<file path="config.mk">
export PLATFORM = ihp-sg13g2
export DESIGN_NAME = elevator_controller
export DESIGN_NICKNAME = d
export VERILOG_FILES = /design/src/rtl/elevator_pkg.sv /design/src/rtl/elevator_controller_travel_timer.sv /design/src/rtl/elevator_controller.sv
export SDC_FILE = /design/constraint.sdc
export NUM_CORES = 1
export LEC_CHECK = 0
export ABC_AREA = 0
export BUFFER_PORTS_ARGS = -buffer_cell sg13g2_buf_2
export CAP_MARGIN = 10
export CORE_ASPECT_RATIO = 1.1
export CORE_UTILIZATION = 30
export CTS_CLUSTER_DIAMETER = 60
export CTS_CLUSTER_SIZE = 7
export DETAILED_ROUTE_END_ITERATION = 16
export PLACE_DENSITY = 0.58
export SETUP_SLACK_MARGIN = 0.5
export SYNTH_ARGS = -nofsm -noshare
export SYNTH_HDL_FRONTEND = slang
export SYNTH_SLANG_ARGS = --single-unit
</file>
<file path="constraint.sdc">
create_clock -name clk -period 4.43 [get_ports clk]
set_input_delay 1.329 -clock clk [delete_from_list [all_inputs] [get_ports clk]]
set_output_delay 1.329 -clock clk [all_outputs]
set_load 0.005 [all_outputs]
</file>
<file path="src/rtl/elevator_pkg.sv">
// Shared definitions for the three-floor elevator: floor labels, controller
// states and default timing.
package elevator_pkg;

    localparam logic [1:0] LABEL_F1 = 2'b00;
    localparam logic [1:0] LABEL_F2 = 2'b01;
    localparam logic [1:0] LABEL_F3 = 2'b10;

    localparam int DEFAULT_TRAVEL_CYCLES = 50;
    localparam int DEFAULT_DOOR_CYCLES   = 100;

    typedef enum logic [1:0] {
        IDLE,
        MOVE_UP,
        MOVE_DOWN,
        DOOR
    } state_e;

    function automatic int max_int(input int a, input int b);
        return (a > b) ? a : b;
    endfunction

    // Floor index 0..2 selects the call lamp; index 3 never occurs and reads as no request.
    function automatic logic req_at(input logic [2:0] r, input logic [1:0] idx);
        case (idx)
            2'd0:    return r[0];
            2'd1:    return r[1];
            2'd2:    return r[2];
            default: return 1'b0;
        endcase
    endfunction

endpackage

</file>
<file path="src/rtl/elevator_controller_travel_timer.sv">
// Loadable down-counter shared by travel and door timing; holds at zero,
// where it reports expired.
module travel_timer #(
    parameter int WIDTH = 7
) (
    input  logic             clk,
    input  logic             rst,
    input  logic             load,
    input  logic [WIDTH-1:0] value,
    output logic             expired
);

    logic [WIDTH-1:0] count_q;
    logic [WIDTH-1:0] count_d;

    always_comb begin
        count_d = count_q;
        if (load) begin
            count_d = value;
        end else if (count_q != '0) begin
            count_d = count_q - 1'b1;
        end
    end

    always_ff @(posedge clk) begin
        if (rst) begin
            count_q <= '0;
        end else begin
            count_q <= count_d;
        end
    end

    assign expired = (count_q == '0);

endmodule

</file>
<file path="src/rtl/elevator_controller.sv">
// Floor-sequencing FSM for the three-floor car: picks travel direction, stop
// floors and door hold time from the latched call lamps.
module elevator_controller
    import elevator_pkg::*;
#(
    parameter logic [1:0] labelF1       = LABEL_F1,
    parameter logic [1:0] labelF2       = LABEL_F2,
    parameter logic [1:0] labelF3       = LABEL_F3,
    parameter int         TRAVEL_CYCLES = DEFAULT_TRAVEL_CYCLES,
    parameter int         DOOR_CYCLES   = DEFAULT_DOOR_CYCLES
) (
    input  logic       clk,
    input  logic       rst,
    input  logic [2:0] req,
    output logic [1:0] floor,
    output logic       move_handler,
    output logic       dir_up,
    output logic       door_open
);

    localparam int CNT_W = $clog2(max_int(TRAVEL_CYCLES, DOOR_CYCLES));
    localparam logic [CNT_W-1:0] TRAVEL_LOAD = CNT_W'(TRAVEL_CYCLES - 1);
    localparam logic [CNT_W-1:0] DOOR_LOAD   = CNT_W'(DOOR_CYCLES - 1);

    state_e     state_q, state_d;
    logic [1:0] floor_idx_q, floor_idx_d;
    logic       dir_up_q, dir_up_d;
    logic       move_q, move_d;
    logic       door_q, door_d;

    logic             timer_load;
    logic [CNT_W-1:0] timer_value;
    logic             timer_expired;

    logic       req_here;
    logic       req_above;
    logic       req_below;
    logic [1:0] next_idx;
    logic       req_next;
    logic       req_beyond;

    travel_timer #(
        .WIDTH(CNT_W)
    ) u_timer (
        .clk    (clk),
        .rst    (rst),
        .load   (timer_load),
        .value  (timer_value),
        .expired(timer_expired)
    );

    // Request geometry relative to the current floor and to the floor the car is heading for.
    always_comb begin
        req_here   = req_at(req, floor_idx_q);
        req_above  = 1'b0;
        req_below  = 1'b0;
        next_idx   = floor_idx_q;
        req_beyond = 1'b0;
        case (floor_idx_q)
            2'd0:    req_above = req[1] | req[2];
            2'd1: begin
                req_above = req[2];
                req_below = req[0];
            end
            default: req_below = req[0] | req[1];
        endcase
        if (state_q == MOVE_UP) begin
            next_idx   = (floor_idx_q >= 2'd2) ? 2'd2 : floor_idx_q + 2'd1;
            req_beyond = (next_idx == 2'd1) & req[2];
        end else if (state_q == MOVE_DOWN) begin
            next_idx   = (floor_idx_q == 2'd0) ? 2'd0 : floor_idx_q - 2'd1;
            req_beyond = (next_idx == 2'd1) & req[0];
        end
        req_next = req_at(req, next_idx);
    end

    always_comb begin
        state_d     = state_q;
        floor_idx_d = floor_idx_q;
        dir_up_d    = dir_up_q;
        timer_load  = 1'b0;
        timer_value = TRAVEL_LOAD;
        case (state_q)
            IDLE: begin
                if (req_here) begin
                    state_d     = DOOR;
                    timer_load  = 1'b1;
                    timer_value = DOOR_LOAD;
                end else if (dir_up_q && req_above) begin
                    state_d    = MOVE_UP;
                    timer_load = 1'b1;
                end else if (req_below) begin
                    state_d    = MOVE_DOWN;
                    dir_up_d   = 1'b0;
                    timer_load = 1'b1;
                end else if (req_above) begin
                    state_d    = MOVE_UP;
                    dir_up_d   = 1'b1;
                    timer_load = 1'b1;
                end
            end
            MOVE_UP, MOVE_DOWN: begin
                if (timer_expired) begin
                    floor_idx_d = next_idx;
                    if (req_next) begin
                        state_d     = DOOR;
                        timer_load  = 1'b1;
                        timer_value = DOOR_LOAD;
                    end else if (req_beyond) begin
                        timer_load = 1'b1;
                    end else begin
                        state_d = IDLE;
                    end
                end
            end
            default: begin
                // A fresh press at this floor keeps the door open, even on the last cycle.
                if (req_here) begin
                    timer_load  = 1'b1;
                    timer_value = DOOR_LOAD;
                end else if (timer_expired) begin
                    state_d = IDLE;
                end
            end
        endcase
        move_d = (state_d == MOVE_UP) || (state_d == MOVE_DOWN);
        door_d = (state_d == DOOR);
    end

    always_ff @(posedge clk) begin
        if (rst) begin
            state_q     <= IDLE;
            floor_idx_q <= 2'd0;
            dir_up_q    <= 1'b1;
            move_q      <= 1'b0;
            door_q      <= 1'b0;
        end else begin
            state_q     <= state_d;
            floor_idx_q <= floor_idx_d;
            dir_up_q    <= dir_up_d;
            move_q      <= move_d;
            door_q      <= door_d;
        end
    end

    always_comb begin
        case (floor_idx_q)
            2'd0:    floor = labelF1;
            2'd1:    floor = labelF2;
            default: floor = labelF3;
        endcase
    end

    assign move_handler = move_q;
    assign door_open    = door_q;
    assign dir_up       = dir_up_q;

endmodule

</file>
<file path="ihp-sg13g2_excerpts/config.mk">
# From ihp-sg13g2/config.mk (excerpt)
# The design's config.mk overrides what is set with ?=.
export DONT_USE_CELLS += \
sg13g2_lgcp_1 \
sg13g2_sighold \
sg13g2_slgcp_1 \
sg13g2_dfrbp_2
export CORE_MARGIN ?= 17.5
export PLACE_DENSITY ?= 0.65
export MIN_ROUTING_LAYER    ?= Metal2
export MAX_ROUTING_LAYER    ?= Metal5
</file>
<file path="ihp-sg13g2_excerpts/tech.lef">
# From ihp-sg13g2/lef/sg13g2_tech.lef (excerpt)
LAYER Metal1
  TYPE ROUTING ;
  DIRECTION HORIZONTAL ;
  PITCH 0.42 ;
  WIDTH 0.16 ;
END Metal1
LAYER Metal2
  TYPE ROUTING ;
  DIRECTION VERTICAL ;
  PITCH 0.48 ;
  WIDTH 0.20 ;
END Metal2
LAYER Metal3
  TYPE ROUTING ;
  DIRECTION HORIZONTAL ;
  PITCH 0.42 ;
  WIDTH 0.20 ;
END Metal3
LAYER Metal4
  TYPE ROUTING ;
  DIRECTION VERTICAL ;
  PITCH 0.48 ;
  WIDTH 0.20 ;
END Metal4
LAYER Metal5
  TYPE ROUTING ;
  DIRECTION HORIZONTAL ;
  PITCH 0.42 ;
  WIDTH 0.20 ;
END Metal5
# From ihp-sg13g2/lef/sg13g2_stdcell.lef (excerpt)
SITE CoreSite
  CLASS CORE ;
  SIZE 0.48 BY 3.78 ;
END CoreSite
</file>
<file path="ihp-sg13g2_excerpts/setRC.tcl">
# From ihp-sg13g2/setRC.tcl (excerpt)
# kohm/um and pF/um, for estimates until the routed wires are extracted.
set_layer_rc -layer Metal2 -resistance 2.53519E-03 -capacitance 1.69121E-04
set_layer_rc -layer Metal3 -resistance 1.54329E-03 -capacitance 1.82832E-04
set_layer_rc -layer Metal4 -resistance 6.31424E-04 -capacitance 1.66454E-04
set_layer_rc -layer Metal5 -resistance 6.84051E-04 -capacitance 8.57431E-05
set_wire_rc -signal -resistance 2.07259E-03 -capacitance 1.73072E-04
set_wire_rc -clock -resistance 2.48603E-03 -capacitance 1.44812E-04
</file>
<file path="ihp-sg13g2_excerpts/cells.lib">
/* Parts of the Liberty data used for synthesis and timing (excerpt, values as in the source).
   Cells: for some kinds of gate, the type with the most total area after synthesis of the first
   run. It also covers part of the worst setup path after synthesis of the first run. Some of that
   path's arcs have their delay table, in full. Where several tables fit an arc's edges, the slowest
   sets its delay; tables that set no delay on this path are left out. Everything else is left out.
   */
/* ihp-sg13g2/lib/sg13g2_stdcell_typ_1p20V_25C.lib */
library (sg13g2_stdcell_typ_1p20V_25C) {
  delay_model : table_lookup;
  capacitive_load_unit (1,pf);
  leakage_power_unit : "1pW";
  time_unit : "1ns";
  voltage_unit : "1V";
  nom_temperature : 25;
  nom_voltage : 1.2;
  operating_conditions (sg13g2_stdcell_typ_1p20V_25C) {
    process : 1;
    temperature : 25;
    voltage : 1.2;
  }
  lu_table_template (TIMING_DELAY_7x7ds1) {
    variable_1 : input_net_transition;
    variable_2 : total_output_net_capacitance;
  }
  cell (sg13g2_a21oi_1) {
    area : 9.072;
    cell_leakage_power : 114.477;
    pin (Y) {
      direction : "output";
      function : "!((A1*A2)+B1)";
    }
    pin (A1) {
      direction : "input";
      capacitance : 0.00301392;
    }
    pin (A2) {
      direction : "input";
      capacitance : 0.00304949;
    }
    pin (B1) {
      direction : "input";
      capacitance : 0.00287829;
    }
  }
  cell (sg13g2_dfrbpq_1) {
    area : 48.9888;
    cell_leakage_power : 510.516;
    pin (Q) {
      direction : "output";
      function : "IQ";
    }
    pin (CLK) {
      direction : "input";
      capacitance : 0.00276968;
    }
    pin (D) {
      direction : "input";
      capacitance : 0.00141962;
    }
    pin (RESET_B) {
      direction : "input";
      capacitance : 0.00508666;
    }
    ff (IQ,IQN) {
      clear : "RESET_B'";
      clocked_on : "CLK";
      next_state : "D";
    }
  }
  cell (sg13g2_nor2_1) {
    area : 7.2576;
    cell_leakage_power : 82.9235;
    pin (Y) {
      direction : "output";
      function : "!(A+B)";
    }
    pin (A) {
      direction : "input";
      capacitance : 0.00304068;
    }
    pin (B) {
      direction : "input";
      capacitance : 0.00291906;
    }
  }
  cell (sg13g2_nor4_1) {
    area : 10.8864;
    pin (Y) {
      direction : "output";
      function : "!(A+B+C+D)";
      timing () {
        related_pin : "D";
        timing_sense : negative_unate;
        timing_type : combinational;
        cell_rise (TIMING_DELAY_7x7ds1) {
          index_1 ("0.0186, 0.0966, 0.174, 0.3294, 0.6408, 1.263, 2.5074");
          index_2 ("0.001, 0.0234, 0.039, 0.0648, 0.108, 0.18, 0.3");
          values ( \
            "0.0712824, 0.340684, 0.524092, 0.827121, 1.33399, 2.17858, 3.58569", \
            "0.0957404, 0.36616, 0.550425, 0.854404, 1.36177, 2.2068, 3.61504", \
            "0.114737, 0.393262, 0.577371, 0.881373, 1.38924, 2.23396, 3.64324", \
            "0.142229, 0.450934, 0.636209, 0.939482, 1.44672, 2.29249, 3.70033", \
            "0.181979, 0.553765, 0.752806, 1.06226, 1.56895, 2.41377, 3.82111", \
            "0.239627, 0.705366, 0.941185, 1.28362, 1.81035, 2.65385, 4.05714", \
            "0.326447, 0.919395, 1.21411, 1.62979, 2.23262, 3.13332, 4.55137" \
          );
        }
      }
    }
    pin (A) {
      direction : "input";
      capacitance : 0.00298675;
    }
    pin (B) {
      direction : "input";
      capacitance : 0.003003;
    }
    pin (C) {
      direction : "input";
      capacitance : 0.00297233;
    }
    pin (D) {
      direction : "input";
      capacitance : 0.00283259;
    }
  }
  cell (sg13g2_o21ai_1) {
    area : 9.072;
    cell_leakage_power : 126.64;
    pin (Y) {
      direction : "output";
      function : "!((A1+A2)*B1)";
      timing () {
        related_pin : "B1";
        timing_sense : negative_unate;
        timing_type : combinational;
        when : "(!A1 * A2)";
        cell_fall (TIMING_DELAY_7x7ds1) {
          index_1 ("0.0186, 0.0966, 0.174, 0.3294, 0.6408, 1.263, 2.5074");
          index_2 ("0.001, 0.0234, 0.039, 0.0648, 0.108, 0.18, 0.3");
          values ( \
            "0.0305325, 0.125421, 0.189685, 0.295857, 0.473533, 0.769475, 1.2627", \
            "0.0513187, 0.164905, 0.230136, 0.336448, 0.514298, 0.81075, 1.30396", \
            "0.0623565, 0.198658, 0.268314, 0.376429, 0.554242, 0.850408, 1.34397", \
            "0.0764785, 0.250706, 0.332275, 0.450627, 0.633447, 0.929889, 1.42266", \
            "0.0946925, 0.325776, 0.429484, 0.57201, 0.778373, 1.08925, 1.58432", \
            "0.116567, 0.429012, 0.565673, 0.750947, 1.00547, 1.36629, 1.89842", \
            "0.139551, 0.558188, 0.747135, 0.995308, 1.33004, 1.78661, 2.42144" \
          );
        }
      }
    }
    pin (A1) {
      direction : "input";
      capacitance : 0.00337155;
    }
    pin (A2) {
      direction : "input";
      capacitance : 0.0033406;
    }
    pin (B1) {
      direction : "input";
      capacitance : 0.00320963;
    }
  }
}
</file>
======== The excerpt's cells in the synthesized netlist of the first run ========
instances and area
  library cell      number  area (um^2)
  dfrbpq_1          14      685.8
  nor2_1            18      130.6
  a21oi_1           14      127.0
  o21ai_1           11      99.8
  nor4_1            3       32.7
  other types (24)  82      908.9
  all cells         142     1984.8

======== Worst setup path after synthesis of the first run, arc by arc ========
Ideal clock, no wire load.
launch
  path type ............................... input to register
  arrival at the input port ............... 1.3290 ns
arc by arc
  library cell  arc      edges         input slew (ns)  fanout  load (pF)  cell delay (ns)  output arrival (ns)
  buf_1         A to X   fall to fall  0.0000           10      0.0279     0.1098           1.4388
  mux2_1        A0 to X  fall to fall  0.0932           1       0.0027     0.1332           1.5721
  mux2_1        A0 to X  fall to fall  0.0360           4       0.0118     0.1401           1.7122
  nand3_1       C to Y   fall to rise  0.0603           1       0.0033     0.0550           1.7672
  o21ai_1       B1 to Y  rise to fall  0.0413           1       0.0027     0.0444           1.8115
  nor4_1        D to Y   fall to rise  0.0382           3       0.0117     0.2058           2.0173
  xnor2_1       A to Y   rise to rise  0.2537           1       0.0030     0.1472           2.1644
  nor2_1        B to Y   rise to fall  0.0809           1       0.0014     0.0403           2.2047
at the end point
  arrival time ............................ 2.2047 ns
  required time ........................... 4.3063 ns
  path slack .............................. 2.1016 ns

==> run summary, run 1 <==
TritonRoute pass-1 iters: 4
CP endpoint kind: flip-flop
Slew Limit Headroom: 85.70%
cell mode on critical path: mux2_1
WL final: 3465 um
grt ovf: 0
max-fanout violation count: 0
Port Buf Inserts: 9
most common cell after layout, fill and taps aside: nor2_1
Peak Freq: 0.4126 GHz
Ant. Diodes: 0
Layout Utilization: 32.98%
RSZ-0062 raised after global routing: false
cts bufs inserted: 3
Clock Sinks: 14
synth unique cells: 29
clock skew: 0.002985 ns
Pwr Total: 529.4 uW
HP Class: flip-flop to flip-flop
Seq/Total Area, Yosys: 34.55%
Mean Syn Cell Area: 13.98 sq um
CP max stage delay: 0.30 ns
first-pass GRT wire length: 5961 um
CP Cell Sequence: buf_2 > buf_1 > mux2_1 > mux2_1 > nand3_1 > o21ai_1 > nor4_1 > xnor2_1 > nor2_1
Area contributors post-synth: dfrbpq_1 35%, nor2_1 6.6%, a21oi_1 6.4%
full die area: 13540 sq um
placement row count: 22
core footprint: 6427 sq um
R2R depth: 8
status: completed
Pwr Density: 249.8 nW/um^2
largest area contributor in the netlist: dfrbpq_1
LEAKAGE: 271.7 nW
Clock transition at path regs: 0.05 ns
CP max FO: 8
post-synth top area share: 34.55%
Seq cells post-synth: 14
Die X-Extent: 112.6 um
slowest CP cell: nor4_1
number of global-route vias before repair: 1033
TritonCTS clock tree: done
shortest period the worst path allows: 2.424 ns
nets@finish: 172
critical setup path kind: primary input to flip-flop
Worst-Margin Slew: 0.3586 ns
post-DR wirelength/cell: 21.00 um
share of post-route cells with drive strength above 1: 10.91%
Syn Inst Count: 142
clock latency on the worst-skew pair: 0.18 ns
Layout Area Growth over Synthesis: 6.764%
Final Setup Violations: 0
die height: 120.3 um
via/cell ratio: 6.103
First DRT Iteration DRCs: 121
DP HPWL: 2757 um
final hold vios: 0
Post-CTS Setup Inserts: 0
largest net degree at the start of global routing: 9
overall global routing resource usage: 3.816%
IR drop worst, VDD: 0.7589 mV
tap cells: 0
hold_buf cts: 0
final weighted congestion in routability-driven placement: 0.4692
Clock Path Buffers: 2
Starting Density: 30.89%
Critical Path AT: 2.49 ns
Gates resized, CTS repair: 0
H-tree lvl count: 1
most frequent cells in the layout: 18 x nor2_1, 14 x a21oi_1, 14 x dfrbpq_1, 14 x tiehi, 13 x nand2_1
Max Cap Viol: 0
Worst setup SP type: primary input
hold path depth: 2
Detail Route Antenna Nets: 0
Syn. warnings: 1
initial antenna violation count: 0
I/O Pins: 10
Syn Std Cell Area: 1985 sq um
drt drc: 0
final worst path period share: 54.71%
Root Buffer: buf_4
routed vias: 1007
WP data required: 4.49 ns
Setup TNS: 0 ns
final slew viol count: 0
[path summary, 6_finish.rpt]
path                      startpoint            endpoint  slack [ns]
setup / recovery              req[0]        move_handler        2.01
hold / removal    u_timer.count_q[2]  u_timer.count_q[2]        0.36
setup reg to reg          state_q[0]        move_handler        2.78
hold reg to reg   u_timer.count_q[2]  u_timer.count_q[2]        0.36
[sequential cells by signal, summed over array words and instances (netlist names)]
register         count
dir_up               1
u_timer.count_q      7
floor_idx_q          2
move_handler         1
door_open            1
state_q              2
[where the power goes]
part | switching (mW) | internal, mW
Combinational | 0.132 | 0.0980
Sequential | 0.0203 | 0.228
Clock | 0.0262 | 0.0250
[worst max-delay path: cells and delay by family]
family | cells | cell delay (ns)
buffers and inverters | 2 | 0.21
XOR/XNOR | 1 | 0.17
AO/OA/AOI/OAI | 1 | 0.06
AND/OR/NAND/NOR | 3 | 0.42
multiplexers | 2 | 0.31
[kinds of logic after synthesis]
kind of cell	count (synthesis)	share of synthesized area, %
flops	14	34.55
simple gates	72	33.55
other cells	1	0.3657
buf+inv	14	8.319
xor+xnor	4	2.925
mux	5	4.571
compound gates	32	15.72
[layout make-up]
cell class,instances,area [sq um]
clock buffers,3,43.55
multi-input cells,113,1127
flip-flops and latches,14,685.8
repair buffers,17,139.7
fillers,452,4307
tie cells,14,101.6
inverters,4,21.77
[metal layers]
layer	wire length (um)	track usage, %	vias up
Metal1	-	-	534
Metal2	1985	10.45	459
Metal3	1441	5.448	14
Metal4	39	0	0
Metal5	0	0	-
[through the flow]
stage	area, sq um	std cells	hold WS, ns	worst slack (ns)
floorplan	2079	155	0.3156	2.102
global route	2119	165	0.3906	1.911
detailed placement	2076	162	0.3432	1.835
global placement	2076	162	0.3417	1.869
finish	2119	165	0.3551	2.006
CTS	2119	165	0.3575	2.025
[synthesized netlist by cell type, drive strengths merged]
library cell and n:
nor2 18, a21oi 14, dfrbpq 14, nand2 13, o21ai 11, buf 10
or2 8, nand2b 6, nor2b 6, mux2 5, nand3b 5, nor3 5
nor4 5, a22oi 4, inv 4, nand3 3, xnor2 3, a221oi 2
and4 2, a21o 1, nand4 1, tiehi 1, xor2 1
No activity file was read; power rests on OpenSTA's default activity.
==> run 2: changes to the inputs <==
- clock period: 4.43 -> 2.3 ns (I/O delays scaled with it)
==> run summary, run 2 (same netlist as run 1, synthesis figures left out) <==
final worst path period share: 73.98%
largest net degree at the start of global routing: 9
setup ws final: 0.5985 ns
placed cell areas: 2090 sq um
clock latency on the worst-skew pair: 0.17 ns
die height: 120.3 um
most common cell after layout, fill and taps aside: nor2_1
max reg flops: 7
final hold vios: 0
WP data required: 2.33 ns
final instance area: 2159 sq um
hold_sp: u_timer.count_q[2]
TritonRoute pass-1 iters: 4
CP max stage delay: 0.23 ns
Worst setup SP type: primary input
hold path depth: 2
DP HPWL: 2762 um
final weighted congestion in routability-driven placement: 0.4800
status: completed
CP max FO: 7
CP endpoint kind: flip-flop
Final Setup Violations: 0
HP Class: flip-flop to flip-flop
Starting Density: 30.89%
Slew Limit Headroom: 90.99%
Setup TNS: 0 ns
TritonCTS clock tree: done
overall global routing resource usage: 3.677%
IR drop worst, VDD: 2.477 mV
Clock Path Buffers: 2
Pwr Density: 486.5 nW/um^2
Layout Area Growth over Synthesis: 8.775%
slowest CP cell: and4_2
biggest regs: u_timer.count_q: 7 flops, floor_idx_q: 2 flops, state_q: 2 flops
final slew viol count: 0
shortest period the worst path allows: 1.702 ns
grt ovf: 0
Critical Path AT: 1.73 ns
Die X-Extent: 112.6 um
Clock transition at path regs: 0.05 ns
LEAKAGE: 268.4 nW
CP Cell Sequence: buf_2 > buf_1 > a21oi_1 > and4_2 > nor4_2 > nand3b_1 > buf_4 > a21o_1 > a221oi_1
I/O Pins: 10
first-pass GRT wire length: 5702 um
H-tree lvl count: 1
WL final: 3430 um
via/cell ratio: 6.089
R2R Path Start: state_q[1]
routed vias: 1023
Pwr Total: 1.050 mW
cts bufs inserted: 3
critical setup path kind: primary input to flip-flop
share of post-route cells with drive strength above 1: 11.90%
Port Buf Inserts: 9
placement row count: 22
R2R depth: 9
post-DR wirelength/cell: 20.42 um
pre-CTS setup slack: 0.3570 ns
most frequent cells in the layout: 18 x nor2_1, 14 x a21oi_1, 14 x dfrbpq_1, 14 x tiehi, 13 x nand2_1
Peak Freq: 0.5877 GHz
Root Buffer: buf_4
number of global-route vias before repair: 971
Setup crit start: req[0]
First DRT Iteration DRCs: 108
Ant. Diodes: 0
clock skew: 0.0007706 ns
RSZ-0062 raised after global routing: false
core footprint: 6427 sq um
Top reg by flops: u_timer.count_q
initial antenna violation count: 0
Max Cap Viol: 0
max-fanout violation count: 0
drt drc: 0
full die area: 13540 sq um
nets@finish: 175
Clock Sinks: 14
Detail Route Antenna Nets: 0
Worst-Margin Slew: 0.2259 ns
tap cells: 0
## run 2: cell count changes in the layout (fill, tap and decap cells not counted), sizes merged
cell,delta
buf,+3
## run 2: critical path, delay by kind of cell
kind / cells / cell delay [ns]
AOI/OAI and AO/OA: 3 / 0.34
buffers and inverters: 3 / 0.31
and+or+nand+nor: 3 / 0.40
## run 2: routing by layer
layer   vias to the layer above  share of wire [%]  global-route usage, %  routed length (um)
Metal3                       32                 41                  5.151                1393
Metal5                        -                  0                      0                   0
Metal4                        0                5.7                0.03578                 197
Metal1                      542                  -                      -                   -
Metal2                      449                 54                  10.16                1839
## run 2: cell type report
cell class                      count  area [sq um]
Fill cell                         444          4267
Tie cell                           14         101.6
Clock buffer                        3         43.55
Multi-Input combinational cell    113          1138
Timing Repair Buffer               20         168.7
Sequential cell                    14         685.8
Inverter                            4         21.77
## run 2: where the power goes
part	switching, mW	total, mW	internal [mW]
combinational	0.260	0.475	0.215
clock	0.0479	0.0963	0.0481
sequential	0.0401	0.479	0.439
total	0.348	1.05	0.702
## run 2: what timing repair did
item	CTS	global route
hold buffers	0	0
setup buffers	0	1
endpoints found under the setup margin	0	3
endpoints found under the hold margin	0	0
resized for setup	0	1
## run 2: path summary, 6_finish.rpt
check,end,slack (ns)
worst max-delay path,u_timer.count_q[1],0.60
worst min-delay path,u_timer.count_q[2],0.37
worst max register to register,u_timer.count_q[1],0.74
worst min register to register,u_timer.count_q[2],0.37
## run 2: through the flow
stage          utilization, %  cells  hold WS (ns)
3_5_place_dp            32.52    164        0.3580
2_1_floorplan               -    155        0.3156
4_1_cts                 33.20    167        0.3724
6_report                33.60    168        0.3700
5_1_grt                 33.60    168        0.3822
3_3_place_gp            32.52    164        0.3391
==> run 3: changes to the inputs <==
- PLACE_DENSITY: 0.58 -> 0.59
- clock period: 2.3 -> 1.5 ns (I/O delays scaled with it)
==> run summary, run 3 (same netlist as run 1, synthesis figures left out) <==
Metal3 WL post-DR: 1557 um
Clock Sinks: 14
Seq. cell area: 700.4 sq um
Worst setup SP type: flip-flop
grt ovf: 0
Metal4 WL: 119 um
Pwr Total: 1.893 mW
Peak Freq: 0.7047 GHz
Metal2 WL: 2440 um
CP endpoint kind: flip-flop
TritonCTS clock tree: done
Slew Limit Headroom: 92.60%
FILL cells: 431
most common cell after layout, fill and taps aside: buf_1
Top reg by flops: u_timer.count_q
H-tree lvl count: 1
Clock Path Buffers: 2
WP data required: 1.57 ns
Clock transition at path regs: 0.05 ns
initial antenna violation count: 0
max-fanout violation count: 0
Placed Cells: 175
clock latency on the worst-skew pair: 0.17 ns
die height: 120.3 um
Final Setup Violations: 0
clock skew: 0.001412 ns
core footprint: 6427 sq um
share of post-route cells with drive strength above 1: 28.78%
final worst path period share: 94.60%
slowest CP cell: dfrbpq_2
largest net degree at the start of global routing: 9
biggest regs: u_timer.count_q: 7 flops, floor_idx_q: 2 flops, state_q: 2 flops
WL final: 4117 um
overall global routing resource usage: 4.326%
CP max stage delay: 0.20 ns
Port Buf Inserts: 9
Layout Utilization: 41.08%
footprint of the multi-input gates: 1214 sq um
first-pass GRT wire length: 6811 um
Starting Density: 30.89%
First DRT Iteration DRCs: 89
status: completed
TritonRoute pass-1 iters: 4
number of global-route vias before repair: 1138
full die area: 13540 sq um
final hold vios: 0
most frequent cells in the layout: 32 x buf_1, 18 x buf_2, 14 x tiehi
tap cells: 0
HP Class: flip-flop to flip-flop
DP HPWL: 2932 um
final slew viol count: 0
Max Cap Viol: 0
Root Buffer: buf_4
drt drc: 0
I/O Pins: 10
CP max FO: 5
max reg flops: 7
Die X-Extent: 112.6 um
LEAKAGE: 245.9 nW
Layout Area Growth over Synthesis: 33.00%
Layout Cells excl Fill: 205
cts bufs inserted: 3
RSZ-0062 raised after global routing: true
Worst-Margin Slew: 0.1856 ns
critical setup path kind: flip-flop to flip-flop
shortest period the worst path allows: 1.419 ns
post-DR wirelength/cell: 20.08 um
CP Cell Sequence: nor4_2 > nand3b_1 > or2_2 > nor4_2 > nand3b_1 > buf_2 > buf_1 > o21ai_1 > nor2b_1
IR drop worst, VDD: 3.466 mV
Detail Route Antenna Nets: 0
via/cell ratio: 5.746
Pwr Density: 716.9 nW/um^2
routed vias: 1178
placement row count: 22
nets@finish: 212
Critical Path AT: 1.48 ns
final weighted congestion in routability-driven placement: 0.4686
Ant. Diodes: 0
run 3: per-layer routing:
metal / GRT usage (%) / up-vias / share of wire (%)
Metal1: - / 615 / -
Metal2: 12.24 / 533 / 59
Metal3: 5.879 / 30 / 38
Metal4: 0 / 0 / 2.9
Metal5: 0 / - / 0
run 3: through the flow:
| step | hold slack, ns | setup slack [ns] | instance area (sq um) | TNS (ns) |
|---|---|---|---|---|
| global placement | 0.3395 | 0.04552 | 2205 | 0 |
| floorplan | 0.3156 | 0.1081 | 2159 | 0 |
| global route | 0.3662 | -0.06049 | 2640 | -0.1920 |
| detailed placement | 0.3409 | -0.03140 | 2205 | -0.05242 |
| CTS | 0.3541 | 0.1306 | 2464 | 0 |
| finish | 0.3469 | 0.08100 | 2640 | 0 |
run 3: layout make-up:
type	count	area share, %
tie cells	14	3.849
multi-input cells	113	45.98
inverters	4	0.9622
clock buffers	3	1.649
repair buffers	57	21.03
flip-flops and latches	14	26.53
run 3: what timing repair did:
action / 4_1_cts / 5_1_grt
endpoints found under the setup margin: 16 / 17
pin swaps: 10 / 12
setup buffers: 18 / 9
hold buffers: 0 / 0
gates resized for setup: 18 / 24
endpoints found under the hold margin: 0 / 0
run 3: where the power goes:
group | internal, mW | switching [mW]
Sequential | 0.686 | 0.0662
Combinational | 0.494 | 0.500
Clock | 0.0738 | 0.0730
run 3: worst max-delay path, delay by kind of cell (launching register included):
kind | cells | cell delay (ns)
AO/OA/AOI/OAI | 1 | 0.06
buffers and inverters | 2 | 0.19
flip-flops | 1 | 0.20
AND/OR/NAND/NOR | 6 | 0.87
run 3: worst paths after layout:
check | startpoint | to | cells past startpoint | slack [ns]
max | u_timer.count_q[4] | u_timer.count_q[6] | 9 | 0.08
min | u_timer.count_q[2] | u_timer.count_q[2] | 2 | 0.35
max reg2reg | u_timer.count_q[4] | u_timer.count_q[6] | 9 | 0.08
min reg2reg | u_timer.count_q[2] | u_timer.count_q[2] | 2 | 0.35
